==> config.mk <==
export PLATFORM = ihp-sg13g2
export DESIGN_NAME = pc_sequencer_flat
export DESIGN_NICKNAME = d
export VERILOG_FILES = /design/src/rtl/pc_sequencer_if.sv /design/src/rtl/pc_sequencer.sv /design/src/flat_wrapper.sv
export SDC_FILE = /design/constraint.sdc
export NUM_CORES = 1
export LEC_CHECK = 0
export BUFFER_PORTS_ARGS = -buffer_cell sg13g2_buf_2
export CORE_MARGIN = 24
export CORE_UTILIZATION = 47
export CTS_BUF_LIST = sg13g2_buf_2
export CTS_CLUSTER_SIZE = 5
export DETAILED_ROUTE_END_ITERATION = 12
export PLACE_DENSITY = 0.74
export SLEW_MARGIN = 20
export SYNTH_ARGS = -nofsm -noshare
export SYNTH_HDL_FRONTEND = slang
export SYNTH_SLANG_ARGS = --single-unit
==> constraint.sdc <==
create_clock -name clk -period 3 [get_ports clk]
set_input_delay 0 -clock clk [delete_from_list [all_inputs] [get_ports clk]]
set_output_delay 0 -clock clk [all_outputs]
set_load 0.02 [all_outputs]
==> src/rtl/pc_sequencer_if.sv <==
// Bus between the fetch/jump side and the pc sequencer.
//   fetch_ready, jump_valid, jump_opcode, jump_target, jump_pc, jump_rd : requests into the sequencer
//   pc, fetch_valid, jump_ready          : fetch address and handshake flags
//   link_we, link_addr, link_data        : register-file link write
//   fault, illegal, jump_count           : status
interface pc_sequencer_if;
    logic        fetch_ready;
    logic        jump_valid;
    logic [5:0]  jump_opcode;
    logic [31:0] jump_target;
    logic [31:0] jump_pc;
    logic [4:0]  jump_rd;

    logic [31:0] pc;
    logic        fetch_valid;
    logic        jump_ready;
    logic        link_we;
    logic [4:0]  link_addr;
    logic [31:0] link_data;
    logic        fault;
    logic        illegal;
    logic [15:0] jump_count;

    // Request side (fetch memory plus jump ALU).
    modport master (
        output fetch_ready, jump_valid, jump_opcode, jump_target, jump_pc, jump_rd,
        input  pc, fetch_valid, jump_ready, link_we, link_addr, link_data,
               fault, illegal, jump_count
    );

    // Sequencer side.
    modport slave (
        input  fetch_ready, jump_valid, jump_opcode, jump_target, jump_pc, jump_rd,
        output pc, fetch_valid, jump_ready, link_we, link_addr, link_data,
               fault, illegal, jump_count
    );
endinterface

==> src/rtl/pc_sequencer.sv <==
// Program-counter sequencer: sequential fetch, jump redirects with link writes,
// sticky fault on misaligned targets.
//   clk, rst_n : clock and synchronous active-low reset
//   bus        : pc_sequencer_if.slave (requests in, pc/link/status out, all registered)
module pc_sequencer #(
    parameter logic [31:0] RESET_PC = 32'h0040_0000
) (
    input logic           clk,
    input logic           rst_n,
    pc_sequencer_if.slave bus
);

    localparam logic [5:0] OP_J    = 6'b000010;
    localparam logic [5:0] OP_JAL  = 6'b000011;
    localparam logic [5:0] OP_JR   = 6'b001000;
    localparam logic [5:0] OP_JALR = 6'b001001;
    localparam logic [4:0] RA_REG  = 5'd31;

    typedef enum logic [1:0] {
        IDLE     = 2'd0,
        FETCH    = 2'd1,
        REDIRECT = 2'd2,
        FAULT    = 2'd3
    } state_t;

    state_t state;

    logic        accept_c;
    logic        is_jump_c;
    logic        aligned_c;
    logic        link_en_c;
    logic [4:0]  link_dst_c;

    // Request decode; jump_ready is only high in FETCH so accept implies FETCH.
    always_comb begin
        accept_c   = bus.jump_valid && bus.jump_ready;
        is_jump_c  = (bus.jump_opcode == OP_J)  || (bus.jump_opcode == OP_JAL) ||
                     (bus.jump_opcode == OP_JR) || (bus.jump_opcode == OP_JALR);
        aligned_c  = (bus.jump_target[1:0] == 2'b00);
        link_en_c  = 1'b0;
        link_dst_c = 5'd0;
        if (bus.jump_opcode == OP_JAL) begin
            link_en_c  = 1'b1;
            link_dst_c = RA_REG;
        end else if (bus.jump_opcode == OP_JALR) begin
            link_en_c  = (bus.jump_rd != 5'd0);
            link_dst_c = bus.jump_rd;
        end
    end

    // State, pc and all registered outputs.
    always_ff @(posedge clk) begin
        if (!rst_n) begin
            state           <= IDLE;
            bus.pc          <= RESET_PC;
            bus.fetch_valid <= 1'b0;
            bus.jump_ready  <= 1'b0;
            bus.link_we     <= 1'b0;
            bus.link_addr   <= 5'd0;
            bus.link_data   <= 32'd0;
            bus.fault       <= 1'b0;
            bus.illegal     <= 1'b0;
            bus.jump_count  <= 16'd0;
        end else begin
            // Link write and illegal are single-cycle pulses.
            bus.link_we   <= 1'b0;
            bus.link_addr <= 5'd0;
            bus.link_data <= 32'd0;
            bus.illegal   <= 1'b0;
            case (state)
                IDLE: begin
                    state           <= FETCH;
                    bus.fetch_valid <= 1'b1;
                    bus.jump_ready  <= 1'b1;
                end
                FETCH: begin
                    if (accept_c && !is_jump_c) begin
                        bus.illegal <= 1'b1;
                        if (bus.fetch_ready) begin
                            bus.pc <= bus.pc + 32'd4;
                        end
                    end else if (accept_c && !aligned_c) begin
                        state           <= FAULT;
                        bus.fault       <= 1'b1;
                        bus.fetch_valid <= 1'b0;
                        bus.jump_ready  <= 1'b0;
                    end else if (accept_c) begin
                        // Redirect beats a simultaneous sequential advance.
                        state           <= REDIRECT;
                        bus.pc          <= bus.jump_target;
                        bus.fetch_valid <= 1'b0;
                        bus.jump_ready  <= 1'b0;
                        bus.jump_count  <= bus.jump_count + 16'd1;
                        if (link_en_c) begin
                            bus.link_we   <= 1'b1;
                            bus.link_addr <= link_dst_c;
                            bus.link_data <= bus.jump_pc + 32'd8;
                        end
                    end else if (bus.fetch_ready) begin
                        bus.pc <= bus.pc + 32'd4;
                    end
                end
                REDIRECT: begin
                    state           <= FETCH;
                    bus.fetch_valid <= 1'b1;
                    bus.jump_ready  <= 1'b1;
                end
                FAULT: begin
                    // Terminal until reset; everything holds.
                    state <= FAULT;
                end
                default: begin
                    state           <= IDLE;
                    bus.fetch_valid <= 1'b0;
                    bus.jump_ready  <= 1'b0;
                end
            endcase
        end
    end

endmodule

==> src/flat_wrapper.sv <==
// flat-port wrapper written by rule: the top's interface ports become plain ports
module pc_sequencer_flat 
#(
    parameter logic [31:0] RESET_PC = 32'h0040_0000
)
  (clk, rst_n, bus_fetch_ready, bus_jump_valid, bus_jump_opcode, bus_jump_target, bus_jump_pc, bus_jump_rd, bus_pc, bus_fetch_valid, bus_jump_ready, bus_link_we, bus_link_addr, bus_link_data, bus_fault, bus_illegal, bus_jump_count);
  pc_sequencer_if bus_i ();
  input logic clk;
  input logic rst_n;
  input wire logic [$bits(bus_i.fetch_ready)-1:0] bus_fetch_ready;
  input wire logic [$bits(bus_i.jump_valid)-1:0] bus_jump_valid;
  input wire logic [$bits(bus_i.jump_opcode)-1:0] bus_jump_opcode;
  input wire logic [$bits(bus_i.jump_target)-1:0] bus_jump_target;
  input wire logic [$bits(bus_i.jump_pc)-1:0] bus_jump_pc;
  input wire logic [$bits(bus_i.jump_rd)-1:0] bus_jump_rd;
  output wire logic [$bits(bus_i.pc)-1:0] bus_pc;
  output wire logic [$bits(bus_i.fetch_valid)-1:0] bus_fetch_valid;
  output wire logic [$bits(bus_i.jump_ready)-1:0] bus_jump_ready;
  output wire logic [$bits(bus_i.link_we)-1:0] bus_link_we;
  output wire logic [$bits(bus_i.link_addr)-1:0] bus_link_addr;
  output wire logic [$bits(bus_i.link_data)-1:0] bus_link_data;
  output wire logic [$bits(bus_i.fault)-1:0] bus_fault;
  output wire logic [$bits(bus_i.illegal)-1:0] bus_illegal;
  output wire logic [$bits(bus_i.jump_count)-1:0] bus_jump_count;
  assign bus_i.fetch_ready = bus_fetch_ready;
  assign bus_i.jump_valid = bus_jump_valid;
  assign bus_i.jump_opcode = bus_jump_opcode;
  assign bus_i.jump_target = bus_jump_target;
  assign bus_i.jump_pc = bus_jump_pc;
  assign bus_i.jump_rd = bus_jump_rd;
  assign bus_pc = bus_i.pc;
  assign bus_fetch_valid = bus_i.fetch_valid;
  assign bus_jump_ready = bus_i.jump_ready;
  assign bus_link_we = bus_i.link_we;
  assign bus_link_addr = bus_i.link_addr;
  assign bus_link_data = bus_i.link_data;
  assign bus_fault = bus_i.fault;
  assign bus_illegal = bus_i.illegal;
  assign bus_jump_count = bus_i.jump_count;
  pc_sequencer #(.RESET_PC(RESET_PC)) u_core (.clk(clk), .rst_n(rst_n), .bus(bus_i));
endmodule
==> ihp-sg13g2_excerpts/config.mk <==
# Some lines of ihp-sg13g2/config.mk
# A value set with ?= is a default, which the design's own settings replace.
export DONT_USE_CELLS += \
sg13g2_lgcp_1 \
sg13g2_sighold \
sg13g2_slgcp_1 \
sg13g2_dfrbp_2
export IO_PLACER_V ?= Metal2
export IO_PLACER_H ?= Metal3
export MIN_ROUTING_LAYER    ?= Metal2
export MAX_ROUTING_LAYER    ?= Metal5
==> ihp-sg13g2_excerpts/tech.lef <==
# Some lines of ihp-sg13g2/lef/sg13g2_tech.lef
LAYER Metal2
  TYPE ROUTING ;
  DIRECTION VERTICAL ;
  PITCH 0.48 ;
  WIDTH 0.20 ;
END Metal2
LAYER Metal3
  TYPE ROUTING ;
  DIRECTION HORIZONTAL ;
  PITCH 0.42 ;
  WIDTH 0.20 ;
END Metal3
LAYER Metal4
  TYPE ROUTING ;
  DIRECTION VERTICAL ;
  PITCH 0.48 ;
  WIDTH 0.20 ;
END Metal4
LAYER Metal5
  TYPE ROUTING ;
  DIRECTION HORIZONTAL ;
  PITCH 0.42 ;
  WIDTH 0.20 ;
END Metal5
# Some lines of ihp-sg13g2/lef/sg13g2_stdcell.lef
SITE CoreSite
  CLASS CORE ;
  SIZE 0.48 BY 3.78 ;
END CoreSite
==> ihp-sg13g2_excerpts/setRC.tcl <==
# Some lines of ihp-sg13g2/setRC.tcl
# Resistance in kohm and capacitance in pF, per um of wire. Final timing uses extracted values instead.
set_layer_rc -layer Metal2 -resistance 2.53519E-03 -capacitance 1.69121E-04
set_layer_rc -layer Metal3 -resistance 1.54329E-03 -capacitance 1.82832E-04
set_layer_rc -layer Metal4 -resistance 6.31424E-04 -capacitance 1.66454E-04
set_layer_rc -layer Metal5 -resistance 6.84051E-04 -capacitance 8.57431E-05
set_wire_rc -signal -resistance 2.07259E-03 -capacitance 1.73072E-04
set_wire_rc -clock -resistance 2.48603E-03 -capacitance 1.44812E-04
==> ihp-sg13g2_excerpts/cells.lib <==
/* Excerpt of the cell library that the flow read, with its values unchanged. It holds, for a
   selection of cell families, the type with the most instances after synthesis (run 1). It also
   covers part of the worst setup path after synthesis (run 1). Delay tables are given for some arcs
   of that path, cut to the rows and columns near its slews and loads. Of an arc's conditions, only
   those that set its delay on the path are kept. Other cells, attributes and tables are omitted. */
/* ihp-sg13g2/lib/sg13g2_stdcell_typ_1p20V_25C.lib */
library (sg13g2_stdcell_typ_1p20V_25C) {
  delay_model : table_lookup;
  capacitive_load_unit (1,pf);
  leakage_power_unit : "1pW";
  time_unit : "1ns";
  voltage_unit : "1V";
  nom_temperature : 25;
  nom_voltage : 1.2;
  operating_conditions (sg13g2_stdcell_typ_1p20V_25C) {
    process : 1;
    temperature : 25;
    voltage : 1.2;
  }
  lu_table_template (TIMING_DELAY_7x7ds1) {
    variable_1 : input_net_transition;
    variable_2 : total_output_net_capacitance;
  }
  cell (sg13g2_a21oi_1) {
    area : 9.072;
    cell_leakage_power : 114.477;
    pin (Y) {
      direction : "output";
      function : "!((A1*A2)+B1)";
      max_capacitance : 0.3;
    }
    pin (A1) {
      direction : "input";
      capacitance : 0.00301392;
    }
    pin (A2) {
      direction : "input";
      capacitance : 0.00304949;
    }
    pin (B1) {
      direction : "input";
      capacitance : 0.00287829;
    }
  }
  cell (sg13g2_a221oi_1) {
    area : 14.5152;
    pin (Y) {
      direction : "output";
      function : "!((A1*A2)+(B1*B2)+C1)";
      max_capacitance : 0.3;
      timing () {
        related_pin : "A2";
        timing_sense : negative_unate;
        timing_type : combinational;
        when : "(A1 * B1 * !B2 * !C1)";
        cell_rise (TIMING_DELAY_7x7ds1) {
          index_1 ("0.0186, 0.0966");
          index_2 ("0.001, 0.0234, 0.039");
          values ( \
            "0.118621, 0.318279, 0.455509", \
            "0.148888, 0.349803, 0.48724" \
          );
        }
      }
    }
    pin (A1) {
      direction : "input";
      capacitance : 0.00296655;
    }
    pin (A2) {
      direction : "input";
      capacitance : 0.00300247;
    }
    pin (B1) {
      direction : "input";
      capacitance : 0.00292453;
    }
    pin (B2) {
      direction : "input";
      capacitance : 0.00302059;
    }
    pin (C1) {
      direction : "input";
      capacitance : 0.0028559;
    }
  }
  cell (sg13g2_buf_2) {
    area : 9.072;
    pin (X) {
      direction : "output";
      function : "A";
      max_capacitance : 0.6;
      timing () {
        related_pin : "A";
        timing_sense : positive_unate;
        timing_type : combinational;
        cell_fall (TIMING_DELAY_7x7ds1) {
          index_1 ("0.0186, 0.0966, 0.174");
          index_2 ("0.001, 0.0468, 0.078");
          values ( \
            "0.0610477, 0.122568, 0.157706", \
            "0.0973287, 0.160149, 0.195372", \
            "0.121182, 0.185907, 0.221283" \
          );
        }
      }
    }
    pin (A) {
      direction : "input";
      capacitance : 0.00261926;
    }
  }
  cell (sg13g2_dfrbpq_1) {
    area : 48.9888;
    cell_leakage_power : 510.516;
    pin (Q) {
      direction : "output";
      function : "IQ";
      max_capacitance : 0.3;
      timing () {
        related_pin : "CLK";
        timing_sense : non_unate;
        timing_type : rising_edge;
        cell_rise (TIMING_DELAY_7x7ds1) {
          index_1 ("0.0186, 0.0966, 0.174");
          index_2 ("0.0234, 0.039");
          values ( \
            "0.221556, 0.264872", \
            "0.259702, 0.303134", \
            "0.28525, 0.328671" \
          );
        }
      }
    }
    pin (CLK) {
      direction : "input";
      capacitance : 0.00276968;
    }
    pin (D) {
      direction : "input";
      capacitance : 0.00141962;
    }
    pin (RESET_B) {
      direction : "input";
      capacitance : 0.00508666;
    }
    ff (IQ,IQN) {
      clear : "RESET_B'";
      clocked_on : "CLK";
      next_state : "D";
    }
  }
  cell (sg13g2_nor2_1) {
    area : 7.2576;
    cell_leakage_power : 82.9235;
    pin (Y) {
      direction : "output";
      function : "!(A+B)";
      max_capacitance : 0.3;
    }
    pin (A) {
      direction : "input";
      capacitance : 0.00304068;
    }
    pin (B) {
      direction : "input";
      capacitance : 0.00291906;
    }
  }
  cell (sg13g2_o21ai_1) {
    area : 9.072;
    cell_leakage_power : 126.64;
    pin (Y) {
      direction : "output";
      function : "!((A1+A2)*B1)";
      max_capacitance : 0.3;
      timing () {
        related_pin : "A2";
        timing_sense : negative_unate;
        timing_type : combinational;
        cell_fall (TIMING_DELAY_7x7ds1) {
          index_1 ("0.0966, 0.174, 0.3294");
          index_2 ("0.001, 0.0234");
          values ( \
            "0.0625656, 0.168741", \
            "0.0752713, 0.197652", \
            "0.0903018, 0.244209" \
          );
        }
      }
    }
    pin (A1) {
      direction : "input";
      capacitance : 0.00337155;
    }
    pin (A2) {
      direction : "input";
      capacitance : 0.0033406;
    }
    pin (B1) {
      direction : "input";
      capacitance : 0.00320963;
    }
  }
}
# --- Word level (Yosys, flattened, before mapping) ---
# Cells that the tools add are included.
classes:
  n_bitwise: 6
  eq_ne: 10
  n_mux: 18
  reduce_logical: 21
  addsub: 3
op_table:
  columns: ["op", "count"]
  rows:
  - ["32-bit 2-to-1 mux", 4]
  - ["32-bit by 3-bit adder with 32-bit output, second input constant", 1]
  - ["32-bit by 4-bit adder with 32-bit output, second input constant", 1]
  - ["16-bit by 1-bit adder with 16-bit output, second input constant", 1]
  - ["6-bit by 2-bit equality test with 1-bit output, second input constant", 2]
  - ["6-bit by 4-bit equality test with 1-bit output, second input constant", 2]
  - ["5-bit 2-to-1 mux", 2]
  - ["1-bit 2-to-1 mux", 7]
  - ["2-bit 2-to-1 mux", 3]
  - ["1-bit NOT", 6]
  - ["2-bit case mux with 3 select lines", 1]
  - ["2-bit AND reduction", 3]
  - ["3-bit AND reduction", 2]
  - ["6-bit OR reduction", 1]
  - ["5-bit nonzero test", 1]
  - ["5-bit OR reduction", 1]
  - ["2-bit equality test, second input constant", 2]
  - ["2-bit zero test", 2]
  - ["4-bit AND reduction", 1]
  - ["1-bit logical AND", 3]
  - ["1-bit logical OR", 3]
  - ["3-bit by 1-bit inequality test with 1-bit output, second input constant", 1]
  - ["2-bit by 1-bit equality test with 1-bit output, second input constant", 1]
  - ["1-bit zero test", 2]
  - ["5 further kinds", 5]
word_totals:
  input_bits: 79
  ff_bits: 91
  out_inout_bits: 90
  elab_cells: 67

# --- Depth between registers and ports, before layout ---
# Gate-level depths: netlist (run 1).
logic_depth:
  ltp_word: 8
  mapped_depth: 9

# --- Worst setup path before layout (run 1) ---
# No wires, ideal clock.
synth_path:
  kind: "reg2reg"
  startpoint: "reg u_core.bus.pc[5] (netlist name)"
  endpoint: "reg u_core.bus.pc[27] (netlist name)"
  slack_ps: 1707
  setup_time_ps: 138
  stages_incl_launch_ff: 8
  arrival_ps: 1155
  path_cell_list: "dfrbpq_1 > nand4_1 > buf_4 > or4_1 > buf_2 > nor4_1 > o21ai_1 > a221oi_1"
synth_between:
  elab_chain_len: 5
synth_lines:
  columns: ["item", "line_no", "source"]
  rows:
  - ["32-bit by 3-bit adder with 32-bit output (*)", "pc_sequencer.sv:80, pc_sequencer.sv:100", null]
  - ["32-bit 2-to-1 mux (*)", "pc_sequencer.sv:79, pc_sequencer.sv:99", null]
  - ["32-bit 2-to-1 mux", "pc_sequencer.sv:87", "end else if (accept_c) begin"]
  - ["32-bit 2-to-1 mux", "pc_sequencer.sv:82", "end else if (accept_c && !aligned_c) begin"]
  - ["32-bit 2-to-1 mux (*)", "pc_sequencer.sv:77", "if (accept_c && !is_jump_c) begin"]
# Every way passes the cells marked *; elsewhere a longest branch is shown, timed or not. The select of a mux whose other input is x is not followed.
# A chain may end at the register's enable or synchronous reset.

# --- Use of the excerpt's cells after synthesis (run 1) ---
synth_cell_usage:
  columns: ["lib_cell", "count", "area_um2"]
  rows:
  - ["dfrbpq_1", 91, 4458.0]
  - ["nor2_1", 76, 551.6]
  - ["o21ai_1", 59, 535.2]
  - ["a21oi_1", 41, 372.0]
  - ["buf_2", 14, 127.0]
  - ["a221oi_1", 6, 87.1]
  - ["other types (29)", 324, 3298.2]
  - ["total", 611, 9429.1]

# --- Slew, load and delay along the worst setup path after synthesis (run 1) ---
# No wires, ideal clock.
synth_path_start:
  kind: "reg2reg"
  launch_clk_at_ns: 0.0000
synth_arcs:
  columns: ["lib_cell", "arc", "edge_in_out", "input_slew_ns", "fanout", "output_load_pF", "arc_delay_ns"]
  rows:
  - ["dfrbpq_1", "CLK->Q", "rise->rise", 0.0000, 5, 0.0317, 0.2354]
  - ["nand4_1", "C->Y", "rise->fall", 0.1363, 1, 0.0036, 0.1352]
  - ["buf_4", "A->X", "fall->fall", 0.0968, 9, 0.0311, 0.1211]
  - ["or4_1", "A->X", "fall->fall", 0.0405, 1, 0.0026, 0.1998]
  - ["buf_2", "A->X", "fall->fall", 0.0408, 7, 0.0225, 0.1005]
  - ["nor4_1", "B->Y", "fall->rise", 0.0474, 1, 0.0035, 0.1504]
  - ["o21ai_1", "A2->Y", "rise->fall", 0.1289, 1, 0.0030, 0.0777]
  - ["a221oi_1", "A2->Y", "fall->rise", 0.0506, 1, 0.0014, 0.1347]
synth_capture:
  arrival_ns: 1.1548
  required_ns: 2.8616
  slack_ns: 1.7068

==> metrics, run 1 <==
status=complete, but fails checks; failing checks=max-fanout violations; CP delay by family, top=buffers and inverters; clock latency at the later pin of the worst-skew pair=0.35 ns; RSZ-0062 raised after global routing=no; Worst-Margin Slew=0.467 ns; io pins=169; Max Cap Viol=0; CTS Buf Count=17; die width=190 µm; library cells used by synthesis=35; port bufs=168; worst path required time=3.24 ns; Slew Limit Fails=0; reg2reg start=u_core.bus.fetch_valid; hold_sp=bus_jump_opcode[4]; CP peak stage delay=0.40 ns; Core ar.=19,300 µm²; std cell rows=36; ant diodes=0; synthesized area per cell=15.4 µm²; register area share after synthesis=47.3%; Max FO, Critical Path=8; wire length on Metal3=10,400 µm; sequential share of power=73.5%; Power, Total=2.22 mW; n_taps=0; DRC=0; Yosys Warn Count=1; die area=36,000 µm²; worst min path class=in -> reg; Fmax=444 MHz; grt total ovfl=0; final worst-path cycle share=75.1%; Max VDD drop=3.87 mV; CP Buf/Inv Count=3; fillers=910; R2R setup slack=0.75 ns; buffer depth of the longest clock path=2; pwr/cell area=166 nW/µm²; Hold Violations, Final=0; Total Neg Setup Slack=0 ns; post-route ant nets=0; Metal2 wire length=14,000 µm; crit start category=register; Post-CTS Resized=0; FF+latch count, synth=91; Final Skew=0.0125 ns; max-fanout violation count=1; first-pass GRT wire length=39,300 µm; CP most frequent cell=dlygate4sd3_1; worst slew margin relative to its limit=81.4%; detailed placer's ending HPWL=18,900 µm; total track usage=9.54%; Pleak=459 nW; TritonCTS clock tree=built; Setup Viol. Count Final=0; wire per inst=25.9 µm; Switching Share=16.4%; most frequent cells in the layout=185 x buf_2, 108 x dlygate4sd3_1, 91 x dfrbpq_1, 91 x tiehi, 76 x nor2_1; total wire length=25,600 µm; switching power=0.364 mW; DR vias/cell=5.63; DIE HEIGHT=190 µm; clk root buf=buf_2; minimum clock period=2.25 ns; CP max-delay cell=dlygate4sd3_1; ys flop type=dfrbpq_1; wire length on Metal4=1160 µm; DRT iter0 DRCs=393; cell area after synthesis=9430 µm²; post-placement cell count=860; vias in the first global route=5,563; initial core utilization=48.9%; worst-path cell chain=and2_1 > nand3_1 > o21ai_1 > buf_1 > a21o_1 > dlygate4sd3_1 > a21oi_1 > dlygate4sd3_1; CP arrival=2.49 ns; antenna violations before repair=0; setup bufs post-CTS=0; Setup CP Type=reg -> reg; final net count=1,066; most common cell after layout, fill and taps aside=buf_2; proportion of layout cells with a drive suffix above 1=19.6%; drt first pass iters=5; Syn Inst Count=611; Clock Pin Slew Worst Setup and Hold Paths=0.08 ns; Area Growth Syn to Fin=41.8%; CTS Hold Bufs=108; Internal Power=1.86 mW; DR vias=5,578; CP Launch Point=u_core.bus.fetch_valid; clk sinks=91; highest routed layer=Metal4; largest net degree at the start of global routing=17; H-tree depth=4; Cell Count, Final, Fillers Out=990; CP Capture Type=register; placer's final routability congestion estimate=0.584; combinational share of power=9.3%; Clk pwr share=17.2%
worst register-to-register path, stage by stage, from the launching register on:
cell	delay, ns
dfrbpq_1	0.23
and2_1	0.15
nand3_1	0.20
o21ai_1	0.36
buf_1	0.26
a21o_1	0.11
dlygate4sd3_1	0.37
a21oi_1	0.07
dlygate4sd3_1	0.40
layer usage:
metal | track usage [%] | vias to the layer above
Metal1 | - | 2839
Metal4 | 0.197 | 0
Metal5 | 0 | -
Metal2 | 25.9 | 2517
Metal3 | 13.5 | 222
power groups by stage:
| stage | sequential (mW) | combinational [mW] | clock, mW |
|---|---|---|---|
| finish | 1.63 | 0.206 | 0.383 |
| global route | 1.62 | 0.222 | 0.444 |
| CTS | 1.63 | 0.198 | 0.396 |
| detailed placement | 1.67 | 0.125 | 0 |
| global placement | 1.67 | 0.122 | 0 |
| floorplan | 1.67 | 0.0617 | 0 |
cell usage after synthesis (5+ instances only):
cell	count	area, µm²
dfrbpq_1	91	4460
nor2_1	76	552
o21ai_1	59	535
a21oi_1	41	372
inv_1	38	207
nand2_1	33	240
xnor2_1	28	406
and2_1	26	236
nor4_1	26	283
buf_1	24	174
nand3_1	24	218
nor3_1	23	209
nand4_1	20	218
buf_2	14	127
buf_4	12	174
a22oi_1	9	97.6
and3_1	8	102
xor2_1	8	116
or3_1	7	88.9
a221oi_1	6	87.1
or4_1	6	87.1
and4_1	5	72.6
state kept, by name, summed over array words and instances, names as in the netlist:
signal and flops:
u_core.bus.pc 32, u_core.bus.link_addr 5, u_core.bus.fetch_valid 1, u_core.bus.illegal 1
u_core.bus.link_data 32, u_core.bus.fault 1, u_core.bus.jump_count 16, u_core.bus.link_we 1
u_core.state 2
area by class of cell:
| type | instances | area, µm² | area share (%) |
|---|---|---|---|
| clock inverters | 5 | 27.2 | 0.204 |
| multi-input cells | 431 | 4280 | 32.0 |
| flip-flops and latches | 91 | 4460 | 33.3 |
| repair buffers | 317 | 3590 | 26.8 |
| clock buffers | 17 | 154 | 1.15 |
| inverters | 38 | 207 | 1.55 |
| tie cells | 91 | 660 | 4.94 |
final timing paths:
check	end	depth (start not counted)
hold / removal	u_core.bus.jump_count[0]	6
setup / recovery	u_core.bus.pc[2]	8
setup reg to reg	u_core.bus.pc[2]	8
hold reg to reg	u_core.bus.pc[1]	1
kinds of logic (layout without fill, tap and decap cells):
| family | after synthesis | count (layout) | synth area share [%] |
|---|---|---|---|
| buffers and inverters | 88 | 377 | 7.24 |
| XOR/XNOR | 36 | 36 | 5.54 |
| AO/OA/AOI/OAI | 118 | 118 | 12.0 |
| AND/OR/NAND/NOR | 273 | 273 | 27.1 |
| multiplexers | 4 | 4 | 0.770 |
| other | 1 | 91 | 0.0770 |
| flip-flops | 91 | 91 | 47.3 |
per-stage QoR:
stage	util [%]	worst slack (ns)	hold WS, ns	instance area, µm²
2_1_floorplan	-	1.71	0.0839	10100
3_3_place_gp	59.3	1.37	0.148	11400
4_1_cts	69.4	0.814	0.00253	13400
5_1_grt	69.4	0.627	0.0131	13400
6_report	69.4	0.748	0.0257	13400
3_5_place_dp	59.3	1.28	0.154	11400
Power figures use the tool's default switching activity.
==> inputs of run 2 (changes only) <==
--- a/config.mk
+++ b/config.mk
@@ -11,7 +11,7 @@
 export CTS_BUF_LIST = sg13g2_buf_2
 export CTS_CLUSTER_SIZE = 5
 export DETAILED_ROUTE_END_ITERATION = 12
-export PLACE_DENSITY = 0.74
+export PLACE_DENSITY = 0.77
 export SLEW_MARGIN = 20
 export SYNTH_ARGS = -nofsm -noshare
 export SYNTH_HDL_FRONTEND = slang
==> constraint.sdc (replaced) <==
create_clock -name clk -period 1.9 [get_ports clk]
set_input_delay 0 -clock clk [delete_from_list [all_inputs] [get_ports clk]]
set_output_delay 0 -clock clk [all_outputs]
set_load 0.02 [all_outputs]
==> run 2 against run 1 <==
  * The run still ends with max-fanout violations unresolved
  * Die area stayed put
  * Worst hold slack improved by 0.033 ns
  * Clock power rose by 55%
  * Critical path type is now in -> reg
  * Combinational power increased by 61%
  * Cell count grew 2.1%
==> metrics, run 2 (synthesized netlist as in run 1, its figures left out) <==
buffer depth of the longest clock path=2 (unchanged); Setup Viol. Count Final=0 (unchanged); wire per inst=26.1 µm (+1.1%); proportion of layout cells with a drive suffix above 1=19.8% (+0.19 points); pwr/cell area=258 nW/µm² (+56%); n_taps=0 (unchanged); total wire length=26,400 µm (+3.2%); failing checks=max-fanout violations; CP Buf/Inv Count=4 (+1); Clock Pin Slew Worst Setup and Hold Paths=0.08 ns (about the same); die area=36,000 µm² (unchanged); H-tree depth=4 (unchanged); R2R setup slack=0.14 ns (-0.61 ns); Total Neg Setup Slack=0 ns (unchanged); placed inst area=11,500 µm² (+0.68%); clk sinks=91 (unchanged); CP arrival=2.04 ns (-0.45 ns); RSZ-0062 raised after global routing=no; die width=190 µm (unchanged); crit start category=input port; drt first pass iters=4 (-1); top flop regs=u_core.bus.link_data: 32 flops, u_core.bus.pc: 32 flops, u_core.bus.jump_count: 16 flops; CP max-delay cell=dlygate4sd3_1; Area Growth Syn to Fin=43.8%; max-fanout violation count=1 (unchanged); port bufs=168 (unchanged); Fmax=554 MHz; io pins=169 (unchanged); Pleak=454 nW (-1.1%); TritonCTS clock tree=built; status=complete, but fails checks; first-pass GRT wire length=40,500 µm (+3.2%); CP peak stage delay=0.39 ns (about the same); DRC=0 (unchanged); Power, Total=3.50 mW (+58%); CTS Buf Count=17 (unchanged); worst path required time=2.14 ns (-1.10 ns); worst min path class=in -> reg; Max VDD drop=3.83 mV (-0.89%); cell area after layout=13,600 µm² (+1.4%); minimum clock period=1.80 ns; worst slew margin relative to its limit=82.6% (+1.2 points); Worst-Margin Slew=0.436 ns (-0.0306 ns); total track usage=9.83% (+0.29 points); most common cell after layout, fill and taps aside=buf_2; vias in the first global route=5,624 (+1.1%); Setup CP Type=in -> reg; clk root buf=buf_2; Max FO, Critical Path=6 (-2); Core ar.=19,300 µm² (unchanged); Max Cap Viol=0 (unchanged); post-route ant nets=0 (unchanged); detailed placer's ending HPWL=19,600 µm (+3.9%); grt total ovfl=0 (unchanged); final worst-path cycle share=94.9%; worst-path cell chain=dlygate4sd3_1 > buf_2 > nand3_1 > or4_1 > or3_1 > o21ai_1 > dlygate4sd3_1 > a21oi_1 > dlygate4sd3_1; antenna violations before repair=0 (unchanged); CP delay by family, top=buffers and inverters; most frequent cells in the layout=190 x buf_2, 110 x dlygate4sd3_1, 91 x dfrbpq_1, 91 x tiehi, 76 x nor2_1; CP Capture Type=register; Slew Limit Fails=0 (unchanged); DIE HEIGHT=190 µm (unchanged); placer's final routability congestion estimate=0.570 (-2.5%); clock latency at the later pin of the worst-skew pair=0.35 ns (about the same); final net count=1,087 (+2.0%); DR vias/cell=5.68 (+0.75%); Cell Count, Final, Fillers Out=1,011 (+2.1%); Final Skew=0.0150 ns (+0.00250 ns); CP most frequent cell=dlygate4sd3_1; fillers=894 (-1.8%); std cell rows=36 (unchanged); Hold Violations, Final=0 (unchanged); largest net degree at the start of global routing=17 (unchanged); initial core utilization=48.9% (unchanged); ant diodes=0 (unchanged); DRT iter0 DRCs=386 (-1.8%); post-placement cell count=870 (+1.2%); DR vias=5,739 (+2.9%)
==> run 2: cell count changes in the layout (fill, tap and decap cells not counted), sizes merged <==
cell         delta
buf            +19
dlygate4sd3     +2
==> run 2: power breakdown <==
group | internal (mW) | switching (mW)
Combinational | 0.182 | 0.149
Sequential | 2.57 | 0.00682
Clock | 0.183 | 0.411
==> run 2: layout make-up <==
class | count | area (µm²) | area share [%]
multi-input cells | 431 | 4280 | 31.6
repair buffers | 338 | 3770 | 27.8
inverters | 38 | 207 | 1.53
clock buffers | 17 | 154 | 1.14
flip-flops and latches | 91 | 4460 | 32.9
tie cells | 91 | 660 | 4.87
clock inverters | 5 | 27.2 | 0.201
==> run 2: tightest hold or removal path: stages <==
cell and delay, ns:
buf_2 0.06, nor2_1 0.06, nor3_1 0.12, o21ai_1 0.08
inv_1 0.04
==> run 2: routing by layer <==
layer / track usage (%) / wire [µm]
Metal3: 14.7 / 11000
Metal4: 0.123 / 1400
Metal2: 25.7 / 14000
Metal5: 0 / 6
==> run 2: worst paths after layout <==
path,cells after the start,end,startpoint
worst min register to register,1,u_core.bus.pc[1],u_core.bus.pc[1]
worst min-delay path,5,u_core.bus.fault,bus_jump_target[0]
worst max register to register,7,u_core.bus.pc[13],u_core.bus.pc[5]
worst max-delay path,9,u_core.bus.link_data[30],bus_jump_pc[15]
==> run 2: per-stage QoR <==
| step | hold slack (ns) | utilization [%] | setup WS [ns] |
|---|---|---|---|
| final | 0.0587 | 70.4 | 0.0960 |
| after global routing | 0.0158 | 70.4 | 0.0366 |
| after CTS | 0.00399 | 69.9 | 0.0450 |
| after detailed placement | 0.157 | 59.7 | 0.322 |
| after global placement | 0.153 | 59.7 | 0.392 |
| after floorplan | 0.0839 | - | 0.607 |
==> run 2: what timing repair did <==
item	CTS	global route
setup buffers	0	9
hold buffers	109	1
resized for setup	0	1
endpoints found under the hold margin	70	2
endpoints found under the setup margin	0	9
==> inputs of run 3 (changes only) <==
--- a/config.mk
+++ b/config.mk
@@ -6,6 +6,7 @@
 export NUM_CORES = 1
 export LEC_CHECK = 0
 export BUFFER_PORTS_ARGS = -buffer_cell sg13g2_buf_2
+export CORE_ASPECT_RATIO = 1.4
 export CORE_MARGIN = 24
 export CORE_UTILIZATION = 47
 export CTS_BUF_LIST = sg13g2_buf_2
==> run 3 against run 2 <==
  * Setup slack worse by 0.12 ns
  * Utilization down 1.9 points
  * The run ends with max-fanout violations, negative setup slack unresolved
  * Sequential power about the same
  * Critical path depth unchanged
  * Sequential share of layout area up 0.65 points
  * Design area down 1.9%
  * Die area up 0.54%
  * Cell count down 1.8%
  * Clock power up 0.7%
  * Count of clock-buffer cells in the layout unchanged
  * Worst hold slack better by 0.011 ns
==> metrics, run 3 (synthesized netlist as in run 1, its figures left out) <==
Final Skew=0.0163 ns (+0.00130 ns); drt first pass iters=4 (unchanged); setup ws final=-0.0267 ns (-0.123 ns); post-placement cell count=869 (-0.11%); most common cell after layout, fill and taps aside=buf_2; CP Capture Type=register; Cell Count, Final, Fillers Out=993 (-1.8%); CP most frequent cell=dlygate4sd3_1; Setup Viol. Count Final=1 (+1); DRC=0 (unchanged); Metal4 Resource Use GR=1.26% (+1.1 points); layer with the highest usage=Metal2; Hold Violations, Final=0 (unchanged); Fmax=519 MHz (-6.4%); final hold slack=0.0693 ns (+0.0106 ns); final net count=1,069 (-1.7%); vias in the first global route=5,752 (+2.3%); Final Util=68.5% (-1.9 points); worst slew margin relative to its limit=83.8% (+1.2 points); failing checks=max-fanout violations, negative setup slack; io pins=169 (unchanged); antenna violations before repair=0 (unchanged); clock latency at the later pin of the worst-skew pair=0.36 ns (about the same); clk root buf=buf_2; Slew Limit Fails=0 (unchanged); port bufs=168 (unchanged); ant diodes=0 (unchanged); top flop regs=u_core.bus.link_data: 32 flops, u_core.bus.pc: 32 flops, u_core.bus.jump_count: 16 flops; worst-path cell chain=dlygate4sd3_1 > buf_2 > nand4_1 > or4_1 > or3_1 > o21ai_1 > dlygate4sd3_1 > a21oi_1 > dlygate4sd3_1; Clock Pin Slew Worst Setup and Hold Paths=0.07 ns (about the same); TritonCTS clock tree=built; GRT Metal2 Usage=27.0% (+1.2 points); wire per inst=27.9 µm (+6.9%); initial core utilization=48.5% (-0.40 points); Area Growth Syn to Fin=41.0%; pwr/cell area=263 nW/µm² (+2.1%); DRT iter0 DRCs=511 (+32%); CP peak stage delay=0.40 ns (about the same); total track usage=10.2% (+0.34 points); DIE HEIGHT=216 µm (+14%); pre-CTS setup slack=0.291 ns (-0.0307 ns); buffer depth of the longest clock path=2 (unchanged); worst min path class=in -> reg; n_taps=0 (unchanged); cell area after layout=13,300 µm² (-1.9%); worst path required time=2.14 ns (about the same); CTS Buf Count=17 (unchanged); reg2reg start=u_core.bus.fetch_valid; Core ar.=19,400 µm² (+0.82%); Metal3 Use GR=14.2% (-0.52 points); Max Cap Viol=0 (unchanged); DR vias=5,903 (+2.9%); proportion of layout cells with a drive suffix above 1=20.0% (+0.26 points); DR vias/cell=5.94 (+4.7%); minimum clock period=1.93 ns (+0.123 ns); Setup CP Type=in -> reg; std cell rows=43 (+19%); H-tree depth=4 (unchanged); die width=168 µm (-12%); crit start category=input port; die area=36,200 µm² (+0.54%); largest net degree at the start of global routing=17 (unchanged); detailed placer's ending HPWL=19,800 µm (+0.82%); grt total ovfl=0 (unchanged); first-pass GRT wire length=41,100 µm (+1.3%); placed inst area=11,500 µm² (-0.11%); total wire length=27,700 µm (+5.0%); Pleak=482 nW (+6.2%); Worst-Margin Slew=0.405 ns (-0.0309 ns); most frequent cells in the layout=188 x buf_2, 96 x dlygate4sd3_1, 91 x dfrbpq_1, 91 x tiehi, 76 x nor2_1; CP arrival=2.17 ns (+0.13 ns); status=complete, but fails checks; RSZ-0062 raised after global routing=yes; CP max-delay cell=dlygate4sd3_1; max-fanout violation count=1 (unchanged); CP Launch Point=bus_jump_pc[19]; Max FO, Critical Path=5 (-1); placer's final routability congestion estimate=0.582 (+2.1%); post-route ant nets=0 (unchanged); CP delay by family, top=buffers and inverters; final worst-path cycle share=101% (+6.5 points); Max VDD drop=4.52 mV (+18%); CP Buf/Inv Count=4 (unchanged); hold_sp=bus_jump_target[0]; clk sinks=91 (unchanged)
-- run 3: worst register-to-register path, stage delays in order, from the launching register on --
cell and delay [ns]:
dfrbpq_1 0.23, and2_1 0.14, nand3_1 0.09, buf_1 0.17, buf_2 0.17, buf_2 0.15, nand3b_1 0.11, a21o_1 0.12
dlygate4sd3_1 0.38, a21oi_1 0.07
-- run 3: routing by layer --
layer,wire length (µm),up-vias
Metal5,5,-
Metal4,2430,3
Metal3,11400,351
Metal2,13900,2700
Metal1,-,2849
-- run 3: path summary, 6_finish.rpt --
path | end | slack (ns) | cells after the start
setup reg to reg | u_core.bus.pc[2] | 0.15 | 9
hold / removal | u_core.bus.jump_count[0] | 0.07 | 6
setup / recovery | u_core.bus.link_data[28] | -0.03 | 9
hold reg to reg | u_core.bus.pc[0] | 0.29 | 1
-- run 3: power breakdown --
group,total (mW),internal [mW],switching (mW)
registers,2.58,2.57,0.00690
clock network,0.598,0.183,0.415
logic,0.330,0.176,0.155
total,3.50,2.93,0.576
-- run 3: stage by stage --
stage	power (mW)	setup TNS (ns)
floorplan	2.73	0
global placement	2.82	0
detailed placement	2.83	0
CTS	3.50	0
global route	3.61	-0.0254
finish	3.50	-0.0267
-- run 3: cell type report --
| class | instances | area [µm²] |
|---|---|---|
| Clock inverter | 5 | 27.2 |
| Multi-Input combinational cell | 431 | 4280 |
| Sequential cell | 91 | 4460 |
| Tie cell | 91 | 660 |
| Clock buffer | 17 | 154 |
| Fill cell | 880 | 6130 |
| Timing Repair Buffer | 320 | 3510 |
| Inverter | 38 | 207 |
-- run 3: repair_timing --
item / 4_1_cts / 5_1_grt
setup endpoints to repair: 0 / 7
setup buffers: 0 / 6
endpoints found under the hold margin: 70 / 0
resized for setup: 0 / 3
hold buffers: 96 / 0
